**src/rtl/alu_word_seq.sv**
```systemverilog
// Sequences 16-bit INW/DEW/ASW/ROW through the shared 8-bit ALU.
// Two byte steps with carry chained between them, then a done pulse.
module alu_word_seq #(
   parameter logic [3:0] OP_ADC = 4'h3,
   parameter logic [3:0] OP_ROR = 4'h7
) (
   input  logic        clk,
   input  logic        reset_n,
   input  logic        start,
   input  logic [1:0]  wop,
   input  logic [15:0] operand,
   input  logic        c_in,
   output logic [7:0]  alu_a,
   output logic [7:0]  alu_b,
   output logic [3:0]  alu_op,
   output logic        alu_c_in,
   output logic        alu_dec_add,
   output logic        alu_own,
   input  logic [7:0]  alu_out,
   input  logic        alu_carry_out,
   output logic        busy,
   output logic        done,
   output logic [15:0] result,
   output logic        n_out,
   output logic        z_out,
   output logic        c_out
);

   typedef enum logic [1:0] {
      IDLE,
      STEP1,
      STEP2,
      DONE
   } state_t;

   localparam logic [1:0] W_INW = 2'd0;
   localparam logic [1:0] W_DEW = 2'd1;
   localparam logic [1:0] W_ASW = 2'd2;
   localparam logic [1:0] W_ROW = 2'd3;

   state_t      state;
   state_t      state_nx;
   logic [1:0]  wop_q;
   logic [15:0] opnd_q;
   logic        cin_q;
   logic [7:0]  byte1_q;
   logic        chain_q;
   logic        is_row;
   logic        low_sel;
   logic [7:0]  byte_sel;
   logic        first_c;
   logic [15:0] word_nx;

   assign is_row      = (wop_q == W_ROW);
   assign alu_own     = (state == STEP1) || (state == STEP2);
   assign busy        = (state != IDLE);
   assign done        = (state == DONE);
   assign alu_dec_add = 1'b0;

   // ROW walks high byte first so the rotate carry moves downward
   assign low_sel  = (state == STEP1) ^ is_row;
   assign byte_sel = low_sel ? opnd_q[7:0] : opnd_q[15:8];
   assign word_nx  = is_row ? {byte1_q, alu_out}
                            : {alu_out, byte1_q};

   always_comb begin
      state_nx = state;
      unique case (state)
         IDLE:    if (start) state_nx = STEP1;
         STEP1:   state_nx = STEP2;
         STEP2:   state_nx = DONE;
         DONE:    state_nx = IDLE;
         default: state_nx = IDLE;
      endcase
   end

   always_comb begin
      first_c = 1'b0;
      unique case (wop_q)
         W_INW:   first_c = 1'b1;
         W_ROW:   first_c = cin_q;
         default: first_c = 1'b0;
      endcase
   end

   always_comb begin
      alu_a    = 8'h00;
      alu_b    = 8'h00;
      alu_op   = OP_ADC;
      alu_c_in = 1'b0;
      if (alu_own) begin
         alu_a    = byte_sel;
         alu_c_in = (state == STEP2) ? chain_q : first_c;
         unique case (wop_q)
            W_INW:   alu_b = 8'h00;
            W_DEW:   alu_b = 8'hFF;
            W_ASW:   alu_b = byte_sel;
            W_ROW:   alu_op = OP_ROR;
            default: alu_b = 8'h00;
         endcase
      end
   end

   always_ff @(posedge clk or negedge reset_n) begin
      if (!reset_n) begin
         state   <= IDLE;
         wop_q   <= 2'd0;
         opnd_q  <= 16'h0000;
         cin_q   <= 1'b0;
         byte1_q <= 8'h00;
         chain_q <= 1'b0;
         result  <= 16'h0000;
         n_out   <= 1'b0;
         z_out   <= 1'b0;
         c_out   <= 1'b0;
      end else begin
         state <= state_nx;
         unique case (state)
            IDLE: begin
               if (start) begin
                  wop_q  <= wop;
                  opnd_q <= operand;
                  cin_q  <= c_in;
               end
            end
            STEP1: begin
               byte1_q <= alu_out;
               chain_q <= alu_carry_out;
            end
            STEP2: begin
               result <= word_nx;
               n_out  <= word_nx[15];
               z_out  <= (word_nx == 16'h0000);
               c_out  <= alu_carry_out;
            end
            default: ;
         endcase
      end
   end

endmodule

```
**config.mk**
```make
export PLATFORM = asap7
export DESIGN_NAME = alu_word_seq
export DESIGN_NICKNAME = d
export VERILOG_FILES = /design/src/rtl/alu_word_seq.sv
export SDC_FILE = /design/constraint.sdc
export NUM_CORES = 1
export LEC_CHECK = 0
export ABC_AREA = 1
export BUFFER_PORTS_ARGS = -buffer_cell BUFx2_ASAP7_75t_R
export CAP_MARGIN = 40
export CORE_UTILIZATION = 50
export CORNER = BC
export CTS_CLUSTER_DIAMETER = 10
export DETAILED_ROUTE_END_ITERATION = 16
export HOLD_SLACK_MARGIN = 10.0
export PLACE_DENSITY_LB_ADDON = 0.05
export REMOVE_ABC_BUFFERS = 1
export SETUP_SLACK_MARGIN = 2.0
export SYNTH_ARGS = -nofsm -noshare
export SYNTH_HDL_FRONTEND = slang
export SYNTH_SLANG_ARGS = --single-unit
```
**constraint.sdc**
```tcl
# times in ps, capacitances in fF
create_clock -name clk -period 240 [get_ports clk]
set_clock_uncertainty 15 [all_clocks]
set_input_delay 60 -clock clk [delete_from_list [all_inputs] [get_ports clk]]
set_output_delay 60 -clock clk [all_outputs]
set_load 10 [all_outputs]
```
==> flow_summary.ini, run 1 <==
[run_status]
violations = setup timing
status = finished, violations left

[timing]
tns_ps = -984
maxSlewViolCount = 0
setup_viol = 19
max_freq_mhz = 3360
min_period_ps = 297
fin_crit_sh_pct = 124
worst_pin_slew_ps = 158
worst_slack_ps = -57.3
relSlewSlack_pct = 50.7
rsz0062_at_grt = yes
hold_viol = 0

[cts]
clock_sinks = 48
cts_tree = built
clock_path_buffers = 2
clk_pin_slew_ps = 32
h-tree-depth = 2
cts_buffers = 5
cts_root_buffer = BUFx2
clock_latency_ps = 41

[yosys]
synth_comb_area_leader = compound AO/OA/AOI/OAI gates
yosys-top-cells-count = NOR2x1, DFFASRHQNx1, AO21x1
synth_area_per_cell_um2 = 0.134
yosysTopAreaCellShare_pct = 44.3
synthSimpleGateAreaFrac_pct = 22.1
ys.warnings.count = 1
synth_cell_type_count = 25
ys_seq_elements = 48
ys_seq_area_share_pct = 44.3
synth_xor_area_share_pct = 0
synthTopCellsByArea = DFFASRHQNx1, NOR2x1, AO21x1
syn_inst = 306
synth-async-reset-ratio_pct = 100
synth-compound-area-share_pct = 23.3
yosys_most_used_dff = DFFASRHQNx1
synthAdderAreaFrac_pct = 0
yosysMostFrequentCell = NOR2x1
netlist_area_um2 = 41.1
synth_top_area_cell = DFFASRHQNx1

[critical_path]
arrival_ps = 222
end_kind = output port
critPathSlowestCell = DFFASRHQNx1
crit_top_cell = NAND2x2
cp.required_ps = 165
startpoint_type = flip-flop
max_stage_delay_ps = 60
crit_type = reg2out
critPathMaxFanout = 3
worstPathCellList = INVx3 > NAND2x2 > NAND2x2 > NAND2x2 > BUFx3 > AOI21x1 > NAND2x1 > INVx1 > BUFx4f

[floorplan]
die-height_um = 11.1
dieArea_um2 = 122
die_w_um = 11.1
coreArea_um2 = 80.4
start_util_pct = 51.1
io_pins = 75
rows = 33

[detailed_routing]
wl_per_cell_um = 1.52
dr.pass1.iters = 4
drt-total-wl_um = 774
viasPerCell = 5.74
num_vias = 2916
drc = 0
drtIter0Drc = 32
final_antenna_net_count = 0

[power]
finalPower_mw = 2.74
irDropWorstVdd_mv = 8.84
power_leakage_nw = 26.1
p_per_area_mw_per_mm2 = 51200

[placement]
placed_cell_area_um2 = 50.6
hpwlAfterDp_um = 575
pre_cts_slack_ps = -14.4
place_congestion = 0.536
io_buffers = 70

[global_routing]
track_usage_pct = 8.01
grt_first_pass_wirelength_mm = 1.29
grt_max_degree = 49
grt_pass1_vias = 2971
grt_overflow = 0

[cells_and_area]
drive_gt1_share_pct = 30.1
n_antenna_cell = 0
area_growth_pct = 30.4
final_area_um2 = 53.5
nNetsFinal = 472

[flow_run]
maxCapViolCount = 0

[hold_path]
hp-class = in2reg
cells in the final DEF (no fill, tap or decap), types with 3 or more instances in the layout:
cell / synthesis / routed
BUFx2: 14 / 62
NOR2x1: 51 / 50
TIEHIx1: 1 / 50
DFFASRHQNx1: 48 / 48
AO21x1: 47 / 47
INVx1: 41 / 41
OAI21x1: 35 / 35
NAND2x1: 26 / 24
BUFx6f: 0 / 24
BUFx3: 5 / 18
NAND2x2: 11 / 13
AOI21x1: 8 / 8
NOR2x2: 2 / 3
OA21x2: 3 / 3
registers in the layout, summed over array words and instances, names as in the netlist:
register and flops:
chain_q 1, wop_q 2, z_out 1, c_out 1, opnd_q 16, state 2
result 16, byte1_q 8, cin_q 1
logic make-up after synthesis:
family	Yosys count
buffers and inverters	68
DFF	48
and+or+nand+nor	94
other	2
AOI/OAI and AO/OA	94
layout make-up:
type                       instances  area, um^2
multi-input combinational        188        18.8
tap                               66        1.92
clock buffer                       7       0.671
clock inverter                     1      0.0729
tie                               52        2.27
fill                             447        26.8
timing repair buffer             100        9.39
inverter                          46        2.22
sequential                        48        18.2
power by group:
part           internal [mW]  switching, mW
Sequential             0.506          0.123
Clock                 0.0646         0.0984
Combinational          0.715           1.23
Total                   1.29           1.45
metrics by stage:
stage                     cells  util (%)  hold WS, ps
after floorplan             334         -         21.9
after global placement      492      63.0         22.9
after detailed placement    492      63.0         23.8
after CTS                   501      65.7         11.5
after global routing        508      66.6         9.96
final                       508      66.6         12.5
critical path, delay by kind of cell, from the launching register on:
| family | cells | cell delay [ps] |
|---|---|---|
| DFF | 1 | 60 |
| buffers and inverters | 4 | 60 |
| and+or+nand+nor | 4 | 50 |
| AOI/OAI and AO/OA | 1 | 8 |
final timing paths:
| check | end | cells past startpoint | from | slack, ps |
|---|---|---|---|---|
| worst max-delay path | alu_a[7] | 9 | state[0]$_DFFE_PN0P_ | -57 |
| worst min-delay path | opnd_q[11]$_DFFE_PN0P_ | 2 | operand[11] | 12 |
| worst max register to register | opnd_q[14]$_DFFE_PN0P_ | 5 | state[1]$_DFFE_PN0P_ | 40 |
| worst min register to register | result[5]$_DFFE_PN0P_ | 1 | result[5]$_DFFE_PN0P_ | 24 |
| max in group asynchronous | opnd_q[6]$_DFFE_PN0P_ | 1 | reset_n | 148 |
| min in group asynchronous | result[13]$_DFFE_PN0P_ | 1 | reset_n | 30 |
per-layer routing:
| layer | track usage [%] | wire length (um) | vias to the layer above |
|---|---|---|---|
| M1 | - | - | 1164 |
| M2 | 16.1 | 270 | 1560 |
| M3 | 16.6 | 387 | 153 |
| M4 | 3.52 | 76 | 39 |
| M5 | 2.97 | 40 | 0 |
| M6 | 0 | 0 | 0 |
| M7 | 0 | 0 | - |
repair_timing:
item,in CTS,in global routing
gates cloned,0,0
hold endpoints to repair,0,7
setup endpoints to repair,20,21
gates resized for setup,55,7
pin swaps,5,4
setup buffers,1,1
hold buffers,0,7
Power figures use the tool's default switching activity.
==> run 2, diff against run 1 <==
Settings changed: GPL_TIMING_DRIVEN from default to 0, SKIP_LAST_GASP from default to 1.
==> run 2 against run 1 <==
The flow still finishes with violations (setup timing). Critical endpoint is now alu_b[4]. Global-route usage up 0.29 points. Design area up 0.84%. Critical path type unchanged. Via count down 0.14%. Largest cell class unchanged.
==> flow_summary.ini, run 2 (same netlist as run 1, synthesis figures left out) <==
[run_status]
status = finished, violations left
violations = setup timing

[power]
switching_share_pct = 52.9
pwr-share-comb_pct = 71.4
power_switching_mw = 1.46
p_int_mw = 1.30
seq_power_share_pct = 22.6
finalPower_mw = 2.76
irDropWorstVdd_mv = 9.51
clkPwrFrac_pct = 6.0
p_per_area_mw_per_mm2 = 51100
power_leakage_nw = 26.3

[timing]
setup_viol = 19
hold_viol = 0
min_period_ps = 305
worst_slack_ps = -64.7
worst_pin_slew_ps = 161
relSlewSlack_pct = 49.8
max_freq_mhz = 3280
rsz0062_at_grt = yes
maxSlewViolCount = 0
fin_crit_sh_pct = 127

[detailed_routing]
wl_m3_um = 398
wl_per_cell_um = 1.55
num_vias = 2912
top_layer = M5
drtIter0Drc = 81
final_antenna_net_count = 0
wl_m4_um = 77
drc = 0
drt-total-wl_um = 791
viasPerCell = 5.71
wl_m2_um = 282
dr.pass1.iters = 3

[global_routing]
grt_pass1_vias = 2893
track_usage_pct = 8.30
grt_overflow = 0
grt_max_degree = 49
grt_first_pass_wirelength_mm = 1.34

[placement]
io_buffers = 70
hpwlAfterDp_um = 542
place_congestion = 0.538
pre_cts_slack_ps = -149

[cts]
clk_pin_slew_ps = 32
cts_tree = built
clock_sinks = 48
h-tree-depth = 2
cts_buffers = 5
cts_root_buffer = BUFx2
clock_path_buffers = 2
clock_latency_ps = 42

[cells_and_area]
nNetsFinal = 474
drive_gt1_share_pct = 31.1
final_cell_mix = BUFx2, TIEHIx1, NOR2x1
n_antenna_cell = 0
num-fill-cells = 438
area_growth_pct = 31.5
layout.area.seq_um2 = 18.2
biggestRegsByFlops = opnd_q: 16 flops, result: 16 flops, byte1_q: 8 flops
layout.cells.most_common = BUFx2
multi_input_area_um2 = 18.9
finalCoreUtilization_pct = 67.2

[critical_path]
r2r_start = state[0]$_DFFE_PN0P_
cp-startpoint = wop_q[0]$_DFFE_PN0P_
cp-endpoint = alu_b[4]
critPathSlowestCell = DFFASRHQNx1
worst-path-buf-inv = 3
rrSetupSlack_ps = 21
startpoint_type = flip-flop
crit_type = reg2out
cp.depth = 9
critPathMaxFanout = 5
arrival_ps = 230
r2r-end = result[13]$_DFFE_PN0P_
max_stage_delay_ps = 55
end_kind = output port
worstPathCellList = NOR2x2 > BUFx6f > NAND2x2 > NAND2x2 > BUFx6f > AOI21x1 > NAND2x1 > OAI21x1 > BUFx6f
rr_worst_depth = 8
cp.required_ps = 165
crit_family = simple AND/OR/NAND/NOR gates
crit_top_cell = BUFx6f

[floorplan]
rows = 33
io_pins = 75
coreArea_um2 = 80.4
die-height_um = 11.1
die_w_um = 11.1
start_util_pct = 51.1
dieArea_um2 = 122

[hold_path]
hp-class = in2reg

[flow_run]
maxCapViolCount = 0
-- run 2: cell count changes in the layout (fill, tap and decap cells not counted), sizes merged --
cell / before / now
BUF: 107 / 109
-- run 2: how the worst min path moves through the flow --
stage / start / to / cells past startpoint
CTS: operand[11] / opnd_q[11]$_DFFE_PN0P_ / 2
global route: operand[7] / opnd_q[7]$_DFFE_PN0P_ / 2
detailed placement: result[5]$_DFFE_PN0P_ / result[5]$_DFFE_PN0P_ / 1
global placement: result[5]$_DFFE_PN0P_ / result[5]$_DFFE_PN0P_ / 1
finish: operand[13] / opnd_q[13]$_DFFE_PN0P_ / 2
floorplan: result[13]$_DFFE_PN0P_ / result[13]$_DFFE_PN0P_ / 1
-- run 2: what timing repair did --
item | CTS | global route
hold buffers | 0 | 11
pin swaps | 9 | 4
setup endpoints to repair | 35 | 30
gates cloned | 1 | 0
setup buffers | 19 | 0
hold endpoints to repair | 0 | 11
resized for setup | 66 | 3
-- run 2: routing by layer --
layer	track usage (%)	vias to the layer above
M1	-	1168
M2	17.6	1551
M3	17.2	156
M4	3.35	37
M5	2.46	0
M6	0	0
M7	0	-
-- run 2: stage by stage --
stage	cells	hold slack, ps	area, um^2	TNS, ps
final	510	12.4	54.0	-1133
after global routing	510	10.0	54.0	-1293
after CTS	499	11.0	53.1	-1134
after detailed placement	471	23.2	48.6	-2783
after global placement	470	22.9	48.3	-2977
after floorplan	334	21.9	41.3	-1937
-- run 2: cell type report --
class                      count  share of cell area (%)
inverter                      46                    4.13
sequential                    48                    33.7
clock buffer                   7                    1.32
clock inverter                 1                   0.135
tie                           52                    4.21
timing repair buffer         102                    18.0
multi-input combinational    188                    35.0
tap                           66                    3.57
-- run 2: power groups by stage --
stage / clock network, mW / registers [mW] / logic (mW)
floorplan: 0 / 0.678 / 1.37
global placement: 0 / 0.691 / 1.63
detailed placement: 0 / 0.695 / 1.64
CTS: 0.169 / 0.625 / 1.97
global route: 0.177 / 0.633 / 2.04
finish: 0.166 / 0.624 / 1.97
==> run 3, diff against run 2 <==
Settings changed: CORE_ASPECT_RATIO from default to 1.75, TNS_END_PERCENT from default to 10.
==> run 3 against run 2 <==
The run still ends with setup timing unresolved. Register-to-register slack worse by 20 ps. Global-route usage is 0.084 points lower. Hold slack worse by 1.7 ps. Total power down 1.9%. First-iteration DRC count down 60%.
==> flow_summary.ini, run 3 (same netlist as run 1, synthesis figures left out) <==
[cts]
clock_sinks = 48
cts_buffers = 5
cts_tree = built
h-tree-depth = 2
clock_path_buffers = 2
clock_latency_ps = 44
cts_root_buffer = BUFx4
clk_pin_slew_ps = 21

[placement]
placedCellCount = 493
placed_cell_area_um2 = 49.3
pre_cts_slack_ps = -152
io_buffers = 70
hpwlAfterDp_um = 561
place_congestion = 0.546

[floorplan]
dieArea_um2 = 124
die-height_um = 14.0
rows = 44
die_w_um = 8.85
start_util_pct = 50.8
coreArea_um2 = 80.8
io_pins = 75

[cells_and_area]
drive_gt1_share_pct = 29.5
nNetsFinal = 467
finalCoreUtilization_pct = 66.1
fin_cells = 525
layout.cells.most_common = BUFx2
n_antenna_cell = 0
biggestRegsByFlops = opnd_q: 16 flops, result: 16 flops, byte1_q: 8 flops
final_area_um2 = 53.4
area_growth_pct = 30.1
final_cell_mix = BUFx2, TIEHIx1, NOR2x1

[timing]
holdWs_ps = 10.6
relSlewSlack_pct = 50.2
min_period_ps = 307
max_freq_mhz = 3250
tns_ps = -1209
worst_slack_ps = -67.4
rsz0062_at_grt = yes
setup_viol = 21
hold_viol = 0
fin_crit_sh_pct = 128
worst_pin_slew_ps = 159
maxSlewViolCount = 0

[power]
irDropWorstVdd_mv = 11.2
pwr-share-comb_pct = 70.3
switching_share_pct = 53.5
seq_power_share_pct = 23.2
power_switching_mw = 1.45
finalPower_mw = 2.71
clkPwrFrac_pct = 6.5
power_leakage_nw = 25.2
p_per_area_mw_per_mm2 = 50700
p_int_mw = 1.26

[detailed_routing]
drtIter0Drc = 32
num_vias = 2908
drt-total-wl_um = 803
wl_per_cell_um = 1.53
final_antenna_net_count = 0
drc = 0
viasPerCell = 5.54
dr.pass1.iters = 4

[global_routing]
grt_first_pass_wirelength_mm = 1.28
grt_pass1_vias = 2755
grt_max_degree = 49
grt_overflow = 0
track_usage_pct = 8.22

[critical_path]
worst-path-buf-inv = 3
startpoint_type = flip-flop
cp-startpoint = wop_q[1]$_DFFE_PN0P_
end_kind = output port
max_stage_delay_ps = 53
r2r_start = state[0]$_DFFE_PN0P_
rrSetupSlack_ps = 1
critPathSlowestCell = DFFASRHQNx1
crit_type = reg2out
worstPathCellList = BUFx4f > INVx1 > OR3x2 > OAI21x1 > BUFx6f
cp.required_ps = 165
crit_family = buffers and inverters
arrival_ps = 232
cp.depth = 5
critPathMaxFanout = 15
rr_worst_depth = 6
r2r-end = opnd_q[5]$_DFFE_PN0P_

[flow_run]
maxCapViolCount = 0

[hold_path]
holdPathEnd = opnd_q[0]$_DFFE_PN0P_
hold_depth = 2
min_from = operand[0]
hp-class = in2reg

[run_status]
violations = setup timing
status = finished, violations left
[run 3: cell count changes in the layout (fill, tap and decap cells not counted)]
cell / delta
INVx3: -1
BUFx3: +10
AND3x1: +1
NAND2x1: +1
BUFx8: -1
NAND2x2: -1
BUFx4: +5
BUFx2: -9
BUFx6f: -11
AND3x2: -1
[run 3: cell type report]
cell class	count	area, um^2
tap	88	2.57
tie	52	2.27
timing repair buffer	95	8.53
fill	473	27.4
sequential	48	18.2
inverter	46	2.23
clock buffer	8	0.831
multi-input combinational	188	18.8
[run 3: how the worst max path moves through the flow]
stage / endpoint
floorplan: alu_b[0]
global placement: alu_b[5]
detailed placement: alu_b[5]
CTS: alu_b[5]
global route: alu_b[2]
finish: alu_b[2]
[run 3: what timing repair did]
item	CTS	global route
gates cloned	0	1
endpoints found under the setup margin	36	32
hold buffers	0	1
hold endpoints to repair	0	1
pin swaps	5	5
resized for setup	35	5
setup buffers	17	5
[run 3: routing by layer]
layer | GRT usage [%] | vias to the layer above | routed length [um]
M1 | - | 1154 | -
M4 | 3.44 | 40 | 70
M3 | 18.2 | 156 | 430
M5 | 3.82 | 0 | 46
M6 | 0 | 0 | 0
M7 | 0 | - | 0
M2 | 14.4 | 1558 | 255
[run 3: power groups by stage]
stage	Combinational [mW]	Sequential (mW)	Clock, mW
2_1_floorplan	1.37	0.678	0
3_3_place_gp	1.63	0.693	0
3_5_place_dp	1.64	0.696	0
4_1_cts	1.87	0.628	0.178
5_1_grt	1.97	0.637	0.185
6_report	1.90	0.627	0.177
